==> src/rtl/dom1_skinny_rnd_ctrl.sv <==
// ---------------------------------------------------------------------------
// dom1_skinny_rnd_ctrl
//   Round controller and state-share register for the first-order DOM
//   SKINNY-128-384+ datapath. It holds the two state shares and sequences
//   the four S-box register stages with a one-hot enable. It captures the
//   round output shares once per round, and it runs ROUNDS rounds for each
//   encryption.
//
//   Ports
//     clk, rst          : clock (rising edge), asynchronous active-high reset
//     start             : begin encryption (honoured only while idle)
//     din0, din1        : plaintext shares, sampled when start is accepted
//     sshi0, sshi1      : current state shares, feed the round function
//     ssho0, ssho1      : round function output shares
//     en                : S-box stage enables, one-hot during P0..P3
//     rnd_idx           : index of the round in progress
//     rnd_next          : one-cycle pulse in the capture phase of each round
//     busy              : encryption in progress
//     done              : one-cycle pulse when dout0/dout1 are valid
//     dout0, dout1      : ciphertext shares (same registers as sshi0/sshi1)
// ---------------------------------------------------------------------------
module dom1_skinny_rnd_ctrl #(
    parameter int unsigned ROUNDS = 40
) (
    input  logic         clk,
    input  logic         rst,
    input  logic         start,
    input  logic [127:0] din0,
    input  logic [127:0] din1,
    output logic [127:0] sshi0,
    output logic [127:0] sshi1,
    input  logic [127:0] ssho0,
    input  logic [127:0] ssho1,
    output logic [3:0]   en,
    output logic [5:0]   rnd_idx,
    output logic         rnd_next,
    output logic         busy,
    output logic         done,
    output logic [127:0] dout0,
    output logic [127:0] dout1
);

    localparam int unsigned IDX_W    = 6;
    localparam logic [IDX_W-1:0] LAST_IDX = IDX_W'(ROUNDS - 1);

    typedef enum logic [2:0] {
        S_IDLE = 3'd0,
        S_P0   = 3'd1,
        S_P1   = 3'd2,
        S_P2   = 3'd3,
        S_P3   = 3'd4,
        S_CAP  = 3'd5
    } state_t;

    state_t       state;
    logic [127:0] st0;
    logic [127:0] st1;

    // Shares are kept strictly apart: each register only ever loads its own
    // share, so no unmasked value is formed here.
    always_ff @(posedge clk or posedge rst) begin
        if (rst) begin
            state    <= S_IDLE;
            st0      <= '0;
            st1      <= '0;
            rnd_idx  <= '0;
            en       <= '0;
            rnd_next <= 1'b0;
            busy     <= 1'b0;
            done     <= 1'b0;
        end else begin
            // Pulses default low; every state sets what it needs.
            rnd_next <= 1'b0;
            done     <= 1'b0;
            case (state)
                S_IDLE: begin
                    en <= 4'b0000;
                    if (start) begin
                        st0     <= din0;
                        st1     <= din1;
                        rnd_idx <= '0;
                        en      <= 4'b0001;
                        busy    <= 1'b1;
                        state   <= S_P0;
                    end
                end
                // State shares are held through P0..P3: later S-box stages
                // still consume the raw round input bits.
                S_P0: begin
                    en    <= 4'b0010;
                    state <= S_P1;
                end
                S_P1: begin
                    en    <= 4'b0100;
                    state <= S_P2;
                end
                S_P2: begin
                    en    <= 4'b1000;
                    state <= S_P3;
                end
                S_P3: begin
                    en       <= 4'b0000;
                    rnd_next <= 1'b1;
                    state    <= S_CAP;
                end
                S_CAP: begin
                    st0 <= ssho0;
                    st1 <= ssho1;
                    if (rnd_idx == LAST_IDX) begin
                        en    <= 4'b0000;
                        busy  <= 1'b0;
                        done  <= 1'b1;
                        state <= S_IDLE;
                    end else begin
                        rnd_idx <= rnd_idx + IDX_W'(1);
                        en      <= 4'b0001;
                        state   <= S_P0;
                    end
                end
                default: begin
                    en    <= 4'b0000;
                    busy  <= 1'b0;
                    state <= S_IDLE;
                end
            endcase
        end
    end

    assign sshi0 = st0;
    assign sshi1 = st1;
    assign dout0 = st0;
    assign dout1 = st1;

endmodule

==> config.mk <==
export PLATFORM = asap7
export DESIGN_NAME = dom1_skinny_rnd_ctrl
export DESIGN_NICKNAME = d
export VERILOG_FILES = /design/src/rtl/dom1_skinny_rnd_ctrl.sv
export SDC_FILE = /design/constraint.sdc
export NUM_CORES = 1
export LEC_CHECK = 0
export BUFFER_PORTS_ARGS = -buffer_cell BUFx2_ASAP7_75t_R
export CAP_MARGIN = 20
export CORE_AREA = 1 1 34.5 34.7
export CORNER = TC
export CTS_CLUSTER_SIZE = 10
export DETAILED_ROUTE_END_ITERATION = 8
export DIE_AREA = 0 0 35.5 35.7
export GPL_TIMING_DRIVEN = 0
export SLEW_MARGIN = 20
export SYNTH_ARGS = -nofsm -noshare
export SYNTH_HDL_FRONTEND = slang
export SYNTH_SLANG_ARGS = --single-unit
==> constraint.sdc <==
# times in ps, capacitances in fF
create_clock -name clk -period 1990 [get_ports clk]
set_clock_uncertainty 15 [all_clocks]
set_input_delay 597 -clock clk [delete_from_list [all_inputs] [get_ports clk]]
set_output_delay 597 -clock clk [all_outputs]
set_load 5 [all_outputs]
==> summary.txt, run 1 <==
Cells and area
  • Non-Filler Instances: 3702
  • Cell area after layout: 361.8 sq um
  • N_diodes: 0
  • Share of cells above drive strength 1: 52.40%
  • Area Growth Syn to Fin: 43.14%
  • Nets: 3907
  • Final core occ: 32.33%

CTS
  • Clock Latency Late Sink: 103 ps
  • Root Driver: BUFx8
  • Clock transition at path regs: 12 ps
  • Postcts setup bufs: 0
  • CTS tree: done
  • H-tree Lvls: 1
  • Post-CTS sizing: 0
  • Clock buffer depth: 3
  • Number of buffers created by CTS: 31
  • TritonCTS Sinks: 272
  • Cts hold-fix bufs: 0

Run
  • MaxCap Viol Count: 0

Outcome
  • Status: finished clean

Floorplanning
  • I/O pin cnt: 1040
  • Initial Util: 22.59%
  • Die extent in y: 35.70 um
  • Core Region: 0.001119 sq mm
  • Chip Width: 35.50 um
  • # rows: 124
  • Die area: 0.001267 sq mm

Critical path
  • Crit start category: register
  • Setup CP Type: register to output port
  • Crit Path Max Fanout: 2
  • Critical Path Start: dout0[44]
  • RR Startpoint: state[0]
  • Worst EP required: 1378 ps
  • R2r setup slk: 1644 ps
  • End of the critical path: sshi0[44]
  • Crit path capture type: output port
  • R2R cell count: 7
  • R2R Path End: dout1[103]
  • CP arrival: 269 ps

Synthesis
  • Post-Syn Instances: 2043
  • Synth Warn #: 1
  • Dominant cells by area after synthesis: DFFASRHQNx1 (41%), BUFx2 (10%), AND4x1 (10%)
  • #FFs+latches synth: 272
  • Mapped Area: 252.8 sq um
  • Synth top area share: 40.79%
  • Yosys top cell by area: DFFASRHQNx1
  • Synth Area per Inst: 0.1237 sq um
  • Seq/Total Area, Yosys: 40.79%
  • Unique masters post-synth: 25

Drt
  • DRC: 0
  • DRT Pass-1 Iters: 6
  • Routed vias: 24601
  • M3 WL: 4616 um
  • Wl on M2: 3631 um
  • Routed WL: 10840 um
  • Final ANT Viol Nets: 0
  • Vias/cell: 6.645
  • Avg WL per Cell: 2.928 um
  • Initial drt markers: 425
  • DR WL M4: 1547 um

Power and ir drop
  • Peak supply drop: 1.049 mV
  • Pwr per Cell Area: 4245 mW/mm^2
  • LEAKAGE: 286.1 nW

GRT
  • Global Route Usage Sum: 9.730%
  • M2 Use GR: 19.80%
  • GRT Max-Usage Layer: M2
  • Number of global-route vias before repair: 22629
  • Global-route wire length before repair: 14810 um
  • M4 global-route usage: 5.440%
  • Remaining global-route overflow: 0
  • M3 Track Usage GR: 17.85%
  • Largest net degree at the start of global routing: 47

STA
  • # setup viols final: 0
  • Max-slew violation count: 0
  • FMAX: 1.135 GHz
  • Final Hold Fails: 0
  • Fin crit share: 44.28%
  • Final setup TNS: 0 ps
  • RSZ-0062 raised after global routing: false
  • Slew @ Worst Pin: 97.04 ps
  • Slew HR: 69.67%
  • Tmin final: 881.1 ps

Place
  • # port buffers: 1039
  • Final HPWL DP: 9100 um
  • Placed Area: 352.0 sq um
  • GPL Wtd Cong: 0.6309
  • Placed Cells: 3670

Hold path
  • Worst Hold Class: register to register
-- routing by layer --
layer	vias up	share of wire, %
M5	8	9.6
M6	4	0
M7	-	0.028
M2	12869	33
M4	664	14
M1	8910	-
M3	2146	43
-- cell usage after synthesis (all sizes together) --
cell,count
AO32,2
OAI22,1
OAI21,4
DFFASRHQN,272
TIEHI,1
AND4,258
OR4,2
NAND2,257
XNOR2,1
AND2,2
AND3,7
AO21,261
OA211,1
NOR2,2
AOI21,1
BUF,431
OR3,4
OA21,257
OR2,5
INV,274
-- metrics by stage --
| step | power, mW | setup slack [ps] | hold slack [ps] |
|---|---|---|---|
| final | 1.536 | 1109 | 45.38 |
| after global routing | 1.585 | 1100 | 47.13 |
| after CTS | 1.543 | 1100 | 45.29 |
| after detailed placement | 1.373 | 1142 | 45.43 |
| after global placement | 1.373 | 308.3 | 44.15 |
| after floorplan | 1.093 | 626.3 | 42.35 |
-- cells in the final DEF, fill, tap and decap left out, types with 7 or more instances in the layout --
cell type    Yosys  layout
BUFx2          364    1403
DFFASRHQNx1    272     272
TIEHIx1          1     272
INVx1          272     271
AO21x1         261     261
AND4x1         258     258
NAND2x1        257     257
OA21x2         257     257
BUFx3           39      39
BUFx16f          0      29
BUFx12f         22      22
AND3x1           7       7
-- report_power, final --
group          switching (mW)  internal [mW]
clock                  0.0658          0.102
sequential             0.0601          0.284
combinational           0.607          0.417
total                   0.733          0.803
-- flip-flops by register name (all words and copies together), names as in the netlist --
signal,cells
dout0,128
dout1,128
rnd_idx,6
en,4
state,3
busy,1
done,1
rnd_next,1
-- worst min-delay path by stage --
stage,cells past startpoint,to,slack (ps),from
global placement,1,rnd_idx[5],44,rnd_idx[5]
finish,1,rnd_idx[5],45,rnd_idx[5]
detailed placement,1,rnd_idx[5],45,rnd_idx[5]
floorplan,1,rnd_idx[5],42,rnd_idx[5]
CTS,1,rnd_idx[5],45,rnd_idx[5]
global route,1,rnd_idx[5],47,rnd_idx[5]
-- logic make-up after synthesis --
group / synth area share, %
other: 0.01730
AO/OA/AOI/OAI: 19.84
buffers and inverters: 19.21
flip-flops: 40.79
XOR/XNOR: 0.06345
AND/OR/NAND/NOR: 20.08
-- area by class of cell --
cell class | instances | area, sq um
buffer | 431 | 36.54
clock buffer | 31 | 9.506
clock inverter | 1 | 0.3208
fill | 5607 | 757.3
inverter | 274 | 12.06
multi-input combinational | 1065 | 101.1
sequential | 272 | 103.1
tap | 311 | 9.069
tie | 272 | 11.90
timing repair buffer | 1045 | 78.25
-- worst max-delay path, cell delays in order, from the launching register on --
cell,delay (ps)
DFFASRHQNx1,79
INVx1,28
BUFx2,24
BUFx2,26
No activity file was read; power rests on OpenSTA's default activity.
==> inputs of run 2 (changes only) <==
--- a/config.mk
+++ b/config.mk
@@ -7,11 +7,11 @@
 export LEC_CHECK = 0
 export BUFFER_PORTS_ARGS = -buffer_cell BUFx2_ASAP7_75t_R
 export CAP_MARGIN = 20
-export CORE_AREA = 1 1 34.5 34.7
+export CORE_AREA = 1 1 34.7 34.9
 export CORNER = TC
 export CTS_CLUSTER_SIZE = 10
 export DETAILED_ROUTE_END_ITERATION = 8
-export DIE_AREA = 0 0 35.5 35.7
+export DIE_AREA = 0 0 35.7 35.9
 export GPL_TIMING_DRIVEN = 0
 export SLEW_MARGIN = 20
 export SYNTH_ARGS = -nofsm -noshare
==> constraint.sdc (replaced) <==
# times in ps, capacitances in fF
create_clock -name clk -period 740 [get_ports clk]
set_clock_uncertainty 15 [all_clocks]
set_input_delay 222 -clock clk [delete_from_list [all_inputs] [get_ports clk]]
set_output_delay 222 -clock clk [all_outputs]
set_load 5 [all_outputs]
==> summary.txt, run 2 (same netlist as run 1, synthesis figures left out) <==
Power and ir drop
  • Peak supply drop: 3.214 mV (was 1.049 mV)
  • LEAKAGE: 285.2 nW (was 286.1 nW)
  • Pwr per Cell Area: 11470 mW/mm^2 (was 4245 mW/mm^2)
  • Final Power: 4.143 mW (was 1.536 mW)

STA
  • Fin crit share: 67.92%
  • RSZ-0062 raised after global routing: false (unchanged)
  • Final Hold Fails: 0 (unchanged)
  • Final setup TNS: 0 ps (unchanged)
  • Max-slew violation count: 0 (unchanged)
  • Slew HR: 28.98% (was 69.67%)
  • Tmin final: 502.6 ps
  • Slew @ Worst Pin: 227.3 ps (was 97.04 ps)
  • # setup viols final: 0 (unchanged)
  • FMAX: 1.990 GHz

Place
  • GPL Wtd Cong: 0.6446 (was 0.6309)
  • Placed Cells: 3670 (unchanged)
  • # port buffers: 1039 (unchanged)
  • Final HPWL DP: 9304 um (was 9100 um)
  • Placed Area: 351.3 sq um (was 352.0 sq um)

Critical path
  • CP arrival: 266 ps (was 269 ps)
  • Crit start category: register (unchanged)
  • R2r setup slk: 398 ps (was 1644 ps)
  • Worst EP required: 503 ps (was 1378 ps)
  • Crit path capture type: output port (unchanged)
  • Crit Path Max Fanout: 2 (unchanged)
  • Setup CP Type: register to output port (unchanged)

CTS
  • Clock buffer depth: 3 (unchanged)
  • Clock Latency Late Sink: 103 ps (about the same)
  • Cts hold-fix bufs: 0 (unchanged)
  • CTS tree: done (unchanged)
  • Root Driver: BUFx8 (unchanged)
  • Number of buffers created by CTS: 31 (unchanged)
  • H-tree Lvls: 1 (unchanged)
  • TritonCTS Sinks: 272 (unchanged)
  • Post-CTS sizing: 0 (unchanged)
  • Clock transition at path regs: 13 ps (was 12 ps)
  • Postcts setup bufs: 0 (unchanged)

Floorplanning
  • Chip Width: 35.70 um (was 35.50 um)
  • Die extent in y: 35.90 um (was 35.70 um)
  • I/O pin cnt: 1040 (unchanged)
  • Initial Util: 22.26% (was 22.59%)
  • # rows: 125 (was 124)
  • Core Region: 0.001135 sq mm (was 0.001119 sq mm)
  • Die area: 0.001282 sq mm (was 0.001267 sq mm)

GRT
  • Global-route wire length before repair: 15090 um (was 14810 um)
  • Global Route Usage Sum: 9.897% (was 9.730%)
  • Largest net degree at the start of global routing: 72 (was 47)
  • Remaining global-route overflow: 0 (unchanged)
  • Number of global-route vias before repair: 22825 (was 22629)

Drt
  • Routed vias: 25068 (was 24601)
  • Initial drt markers: 502 (was 425)
  • Final ANT Viol Nets: 0 (unchanged)
  • DRC: 0 (unchanged)
  • Vias/cell: 6.770 (was 6.645)
  • Avg WL per Cell: 3.023 um (was 2.928 um)
  • DRT Pass-1 Iters: 4 (was 6)
  • Routed WL: 11190 um (was 10840 um)

Cells and area
  • Non-Filler Instances: 3703 (was 3702)
  • Final core occ: 31.82% (was 32.33%)
  • Area Growth Syn to Fin: 42.94% (was 43.14%)
  • Most frequent cells in the layout: BUFx2 (1403), DFFASRHQNx1 (272), TIEHIx1 (272) (unchanged)
  • Nets: 3905 (was 3907)
  • N_diodes: 0 (unchanged)
  • Cell area after layout: 361.3 sq um (was 361.8 sq um)
  • Share of cells above drive strength 1: 52.39% (was 52.40%)
  • Commonest non-fill, non-tap cell in the layout: BUFx2 (unchanged)

Run
  • MaxCap Viol Count: 0 (unchanged)

Outcome
  • Status: finished clean (unchanged)

Hold path
  • Worst Hold Class: register to register (unchanged)
-- run 2: cell types whose count changed in the layout (fill, tap and decap cells not counted), sizes merged --
cell  change
INV       +1
BUF       -2
-- run 2: final timing paths --
| path | start | endpoint | cells past startpoint |
|---|---|---|---|
| worst max-delay path | dout1[81] | sshi1[81] | 3 |
| worst min-delay path | rnd_idx[5] | rnd_idx[5] | 1 |
| worst max register to register | state[0] | dout1[88] | 7 |
| worst min register to register | rnd_idx[5] | rnd_idx[5] | 1 |
| max in group asynchronous | rst | busy | 4 |
| min in group asynchronous | rst | dout1[100] | 2 |
-- run 2: stage by stage --
stage | worst slack, ps | hold WS [ps]
6_report | 237.4 | 44.85
3_5_place_dp | 270.6 | 45.63
5_1_grt | 222.6 | 46.25
3_3_place_gp | -67.21 | 44.82
4_1_cts | 221.3 | 45.48
2_1_floorplan | 135.3 | 42.35
-- run 2: report_power, final --
| group | total, mW | internal, mW | switching, mW | leakage, nW |
|---|---|---|---|---|
| combinational | 2.76 | 1.12 | 1.64 | 219 |
| sequential | 0.921 | 0.764 | 0.157 | 51.1 |
| clock | 0.458 | 0.275 | 0.184 | 15.4 |
| total | 4.14 | 2.16 | 1.98 | 285 |
-- run 2: final cells by class --
cell class | count | area, sq um
fillers | 5627 | 774.1
flip-flops and latches | 272 | 103.1
multi-input cells | 1065 | 101.1
repair buffers | 1043 | 77.49
plain buffers | 431 | 36.54
inverters | 274 | 12.12
tie cells | 272 | 11.90
clock buffers | 31 | 9.506
well taps | 313 | 9.127
clock inverters | 2 | 0.4666
-- run 2: routing by layer --
| layer | wire length (um) | GRT usage, % | vias to the layer above | part of all wire [%] |
|---|---|---|---|---|
| M1 | - | - | 8907 | - |
| M2 | 3755 | 20.54 | 13181 | 34 |
| M3 | 4644 | 17.85 | 2296 | 41 |
| M4 | 1764 | 5.800 | 676 | 16 |
| M5 | 1020 | 4.908 | 5 | 9.1 |
| M6 | 0 | 0 | 3 | 0 |
| M7 | 7 | 0 | - | 0.063 |
-- run 2: worst max-delay path: stages (launching register included) --
cell and delay (ps):
DFFASRHQNx1 82, INVx1 22, BUFx2 22, BUFx2 27
==> inputs of run 3 (changes only) <==
--- a/config.mk
+++ b/config.mk
@@ -7,11 +7,11 @@
 export LEC_CHECK = 0
 export BUFFER_PORTS_ARGS = -buffer_cell BUFx2_ASAP7_75t_R
 export CAP_MARGIN = 20
-export CORE_AREA = 1 1 34.7 34.9
+export CORE_AREA = 1 1 34.8 35
 export CORNER = TC
 export CTS_CLUSTER_SIZE = 10
 export DETAILED_ROUTE_END_ITERATION = 8
-export DIE_AREA = 0 0 35.7 35.9
+export DIE_AREA = 0 0 35.8 36
 export GPL_TIMING_DRIVEN = 0
 export SLEW_MARGIN = 20
 export SYNTH_ARGS = -nofsm -noshare
==> constraint.sdc (replaced) <==
# times in ps, capacitances in fF
create_clock -name clk -period 485 [get_ports clk]
set_clock_uncertainty 15 [all_clocks]
set_input_delay 145.5 -clock clk [delete_from_list [all_inputs] [get_ports clk]]
set_output_delay 145.5 -clock clk [all_outputs]
set_load 5 [all_outputs]
==> summary.txt, run 3 (same netlist as run 1, synthesis figures left out) <==
Place
  • Setup Slack @ Placement: 90.77 ps (was 270.6 ps)
  • GPL Wtd Cong: 0.6540 (was 0.6446)
  • Placed Area: 351.0 sq um (was 351.3 sq um)
  • Placed Cells: 3669 (was 3670)
  • Final HPWL DP: 9130 um (was 9304 um)
  • # port buffers: 1039 (unchanged)

Hold path
  • Worst Hold Class: input pin to asynchronous set/reset pin (was register to register)

Cells and area
  • Fillcell total: 5683 (was 5627)
  • Nets: 3904 (was 3905)
  • Register area: 103.1 sq um (unchanged)
  • Cell area after layout: 360.8 sq um (was 361.3 sq um)
  • Share of cells above drive strength 1: 52.36% (was 52.39%)
  • Area of the multi-input gates: 101.1 sq um (unchanged)
  • Commonest non-fill, non-tap cell in the layout: BUFx2 (unchanged)
  • Non-Filler Instances: 3701 (was 3703)
  • N_diodes: 0 (unchanged)
  • Most frequent cells in the layout: BUFx2 (1403), DFFASRHQNx1 (272), TIEHIx1 (272) (unchanged)
  • Area Growth Syn to Fin: 42.73% (was 42.94%)

CTS
  • Clock transition at path regs: 13 ps (about the same)
  • Cts hold-fix bufs: 0 (unchanged)
  • Root Driver: BUFx8 (unchanged)
  • CTS tree: done (unchanged)
  • Clock buffer depth: 3 (unchanged)
  • TritonCTS Sinks: 272 (unchanged)
  • Number of buffers created by CTS: 31 (unchanged)
  • Clock Latency Late Sink: 106 ps (was 103 ps)
  • H-tree Lvls: 1 (unchanged)
  • Postcts setup bufs: 0 (unchanged)
  • Post-CTS sizing: 0 (unchanged)

Floorplanning
  • Die area: 0.001289 sq mm (was 0.001282 sq mm)
  • I/O pin cnt: 1040 (unchanged)
  • Initial Util: 22.19% (was 22.26%)
  • # rows: 125 (unchanged)
  • Core Region: 0.001139 sq mm (was 0.001135 sq mm)
  • Die extent in y: 36 um (was 35.90 um)
  • Chip Width: 35.80 um (was 35.70 um)

Critical path
  • Worst EP required: 325 ps (was 503 ps)
  • Crit start category: register (unchanged)
  • R2r setup slk: 136 ps (was 398 ps)
  • Crit Path Max Fanout: 2 (unchanged)
  • CP arrival: 262 ps (was 266 ps)
  • Setup CP Type: register to output port (unchanged)
  • Crit path capture type: output port (unchanged)

Drt
  • Wl on M2: 3664 um (was 3755 um)
  • Vias/cell: 6.761 (was 6.770)
  • Avg WL per Cell: 2.965 um (was 3.023 um)
  • Initial drt markers: 447 (was 502)
  • Routed WL: 10970 um (was 11190 um)
  • M3 WL: 4541 um (was 4644 um)
  • DR WL M4: 1731 um (was 1764 um)
  • Routed vias: 25024 (was 25068)
  • DRC: 0 (unchanged)
  • DRT Pass-1 Iters: 4 (unchanged)
  • Final ANT Viol Nets: 0 (unchanged)

Power and ir drop
  • Final Power: 6.306 mW (was 4.143 mW)
  • Peak supply drop: 4.787 mV (was 3.214 mV)
  • LEAKAGE: 284.3 nW (was 285.2 nW)
  • Pwr per Cell Area: 17480 mW/mm^2 (was 11470 mW/mm^2)

STA
  • Fin crit share: 87.14%
  • Post-route worst setup slack: 62.36 ps (was 237.4 ps)
  • # setup viols final: 0 (unchanged)
  • Slew @ Worst Pin: 232.0 ps (was 227.3 ps)
  • Final Hold Fails: 0 (unchanged)
  • Slew HR: 27.51% (was 28.98%)
  • Max-slew violation count: 0 (unchanged)
  • RSZ-0062 raised after global routing: false (unchanged)
  • Tmin final: 422.6 ps
  • FMAX: 2.366 GHz

GRT
  • Largest net degree at the start of global routing: 88 (was 72)
  • Remaining global-route overflow: 0 (unchanged)
  • Global-route wire length before repair: 14990 um (was 15090 um)
  • Number of global-route vias before repair: 22651 (was 22825)
  • Global Route Usage Sum: 9.679% (was 9.897%)

Run
  • MaxCap Viol Count: 0 (unchanged)

Outcome
  • Status: finished clean (unchanged)
[run 3: changes by cell type in the layout (fill, tap and decap cells not counted), sizes merged]
cell / change
BUF: -1
INV: -1
[run 3: worst paths after layout]
path,from,depth (start not counted),to
worst min-delay path,rst,2,dout1[92]
max in group asynchronous,rst,4,dout0[127]
worst max register to register,state[1],7,dout1[81]
worst min register to register,rnd_idx[5],1,rnd_idx[5]
min in group clk,rnd_idx[5],1,rnd_idx[5]
worst max-delay path,dout0[51],3,sshi0[51]
[run 3: cell type report]
| type | instances | area share [%] |
|---|---|---|
| Inverter | 274 | 3.370 |
| Clock buffer | 31 | 2.635 |
| Tie cell | 272 | 3.298 |
| Clock inverter | 1 | 0.08891 |
| Sequential cell | 272 | 28.58 |
| Multi-Input combinational cell | 1065 | 28.01 |
| Tap cell | 313 | 2.530 |
| Timing Repair Buffer | 1042 | 21.36 |
| Buffer | 431 | 10.13 |
[run 3: metal layers]
layer	part of all wire, %	up-vias	track usage [%]
M3	41	2257	17.22
M1	-	8904	-
M2	33	13153	20.23
M4	16	680	5.378
M6	0.064	14	0
M7	0.46	-	0.3979
M5	8.9	16	5.054
[run 3: metrics by stage]
| stage | setup TNS (ps) | hold WS (ps) | util [%] |
|---|---|---|---|
| floorplan | 0 | 42.35 | - |
| global placement | -11232 | 45.29 | 30.69 |
| detailed placement | 0 | 45.96 | 30.81 |
| CTS | 0 | 22.57 | 31.67 |
| global route | 0 | 31.96 | 31.67 |
| finish | 0 | 36.46 | 31.67 |
[run 3: power by group]
| part | internal (mW) | leakage, nW | switching [mW] |
|---|---|---|---|
| logic | 1.71 | 218 | 2.50 |
| clock network | 0.417 | 15.2 | 0.275 |
| registers | 1.17 | 51.1 | 0.242 |
| total | 3.29 | 284 | 3.01 |
[run 3: worst max-delay path: stages, from the launching register on]
cell and delay [ps]:
DFFASRHQNx1 75, INVx1 23, BUFx2 27, BUFx2 29
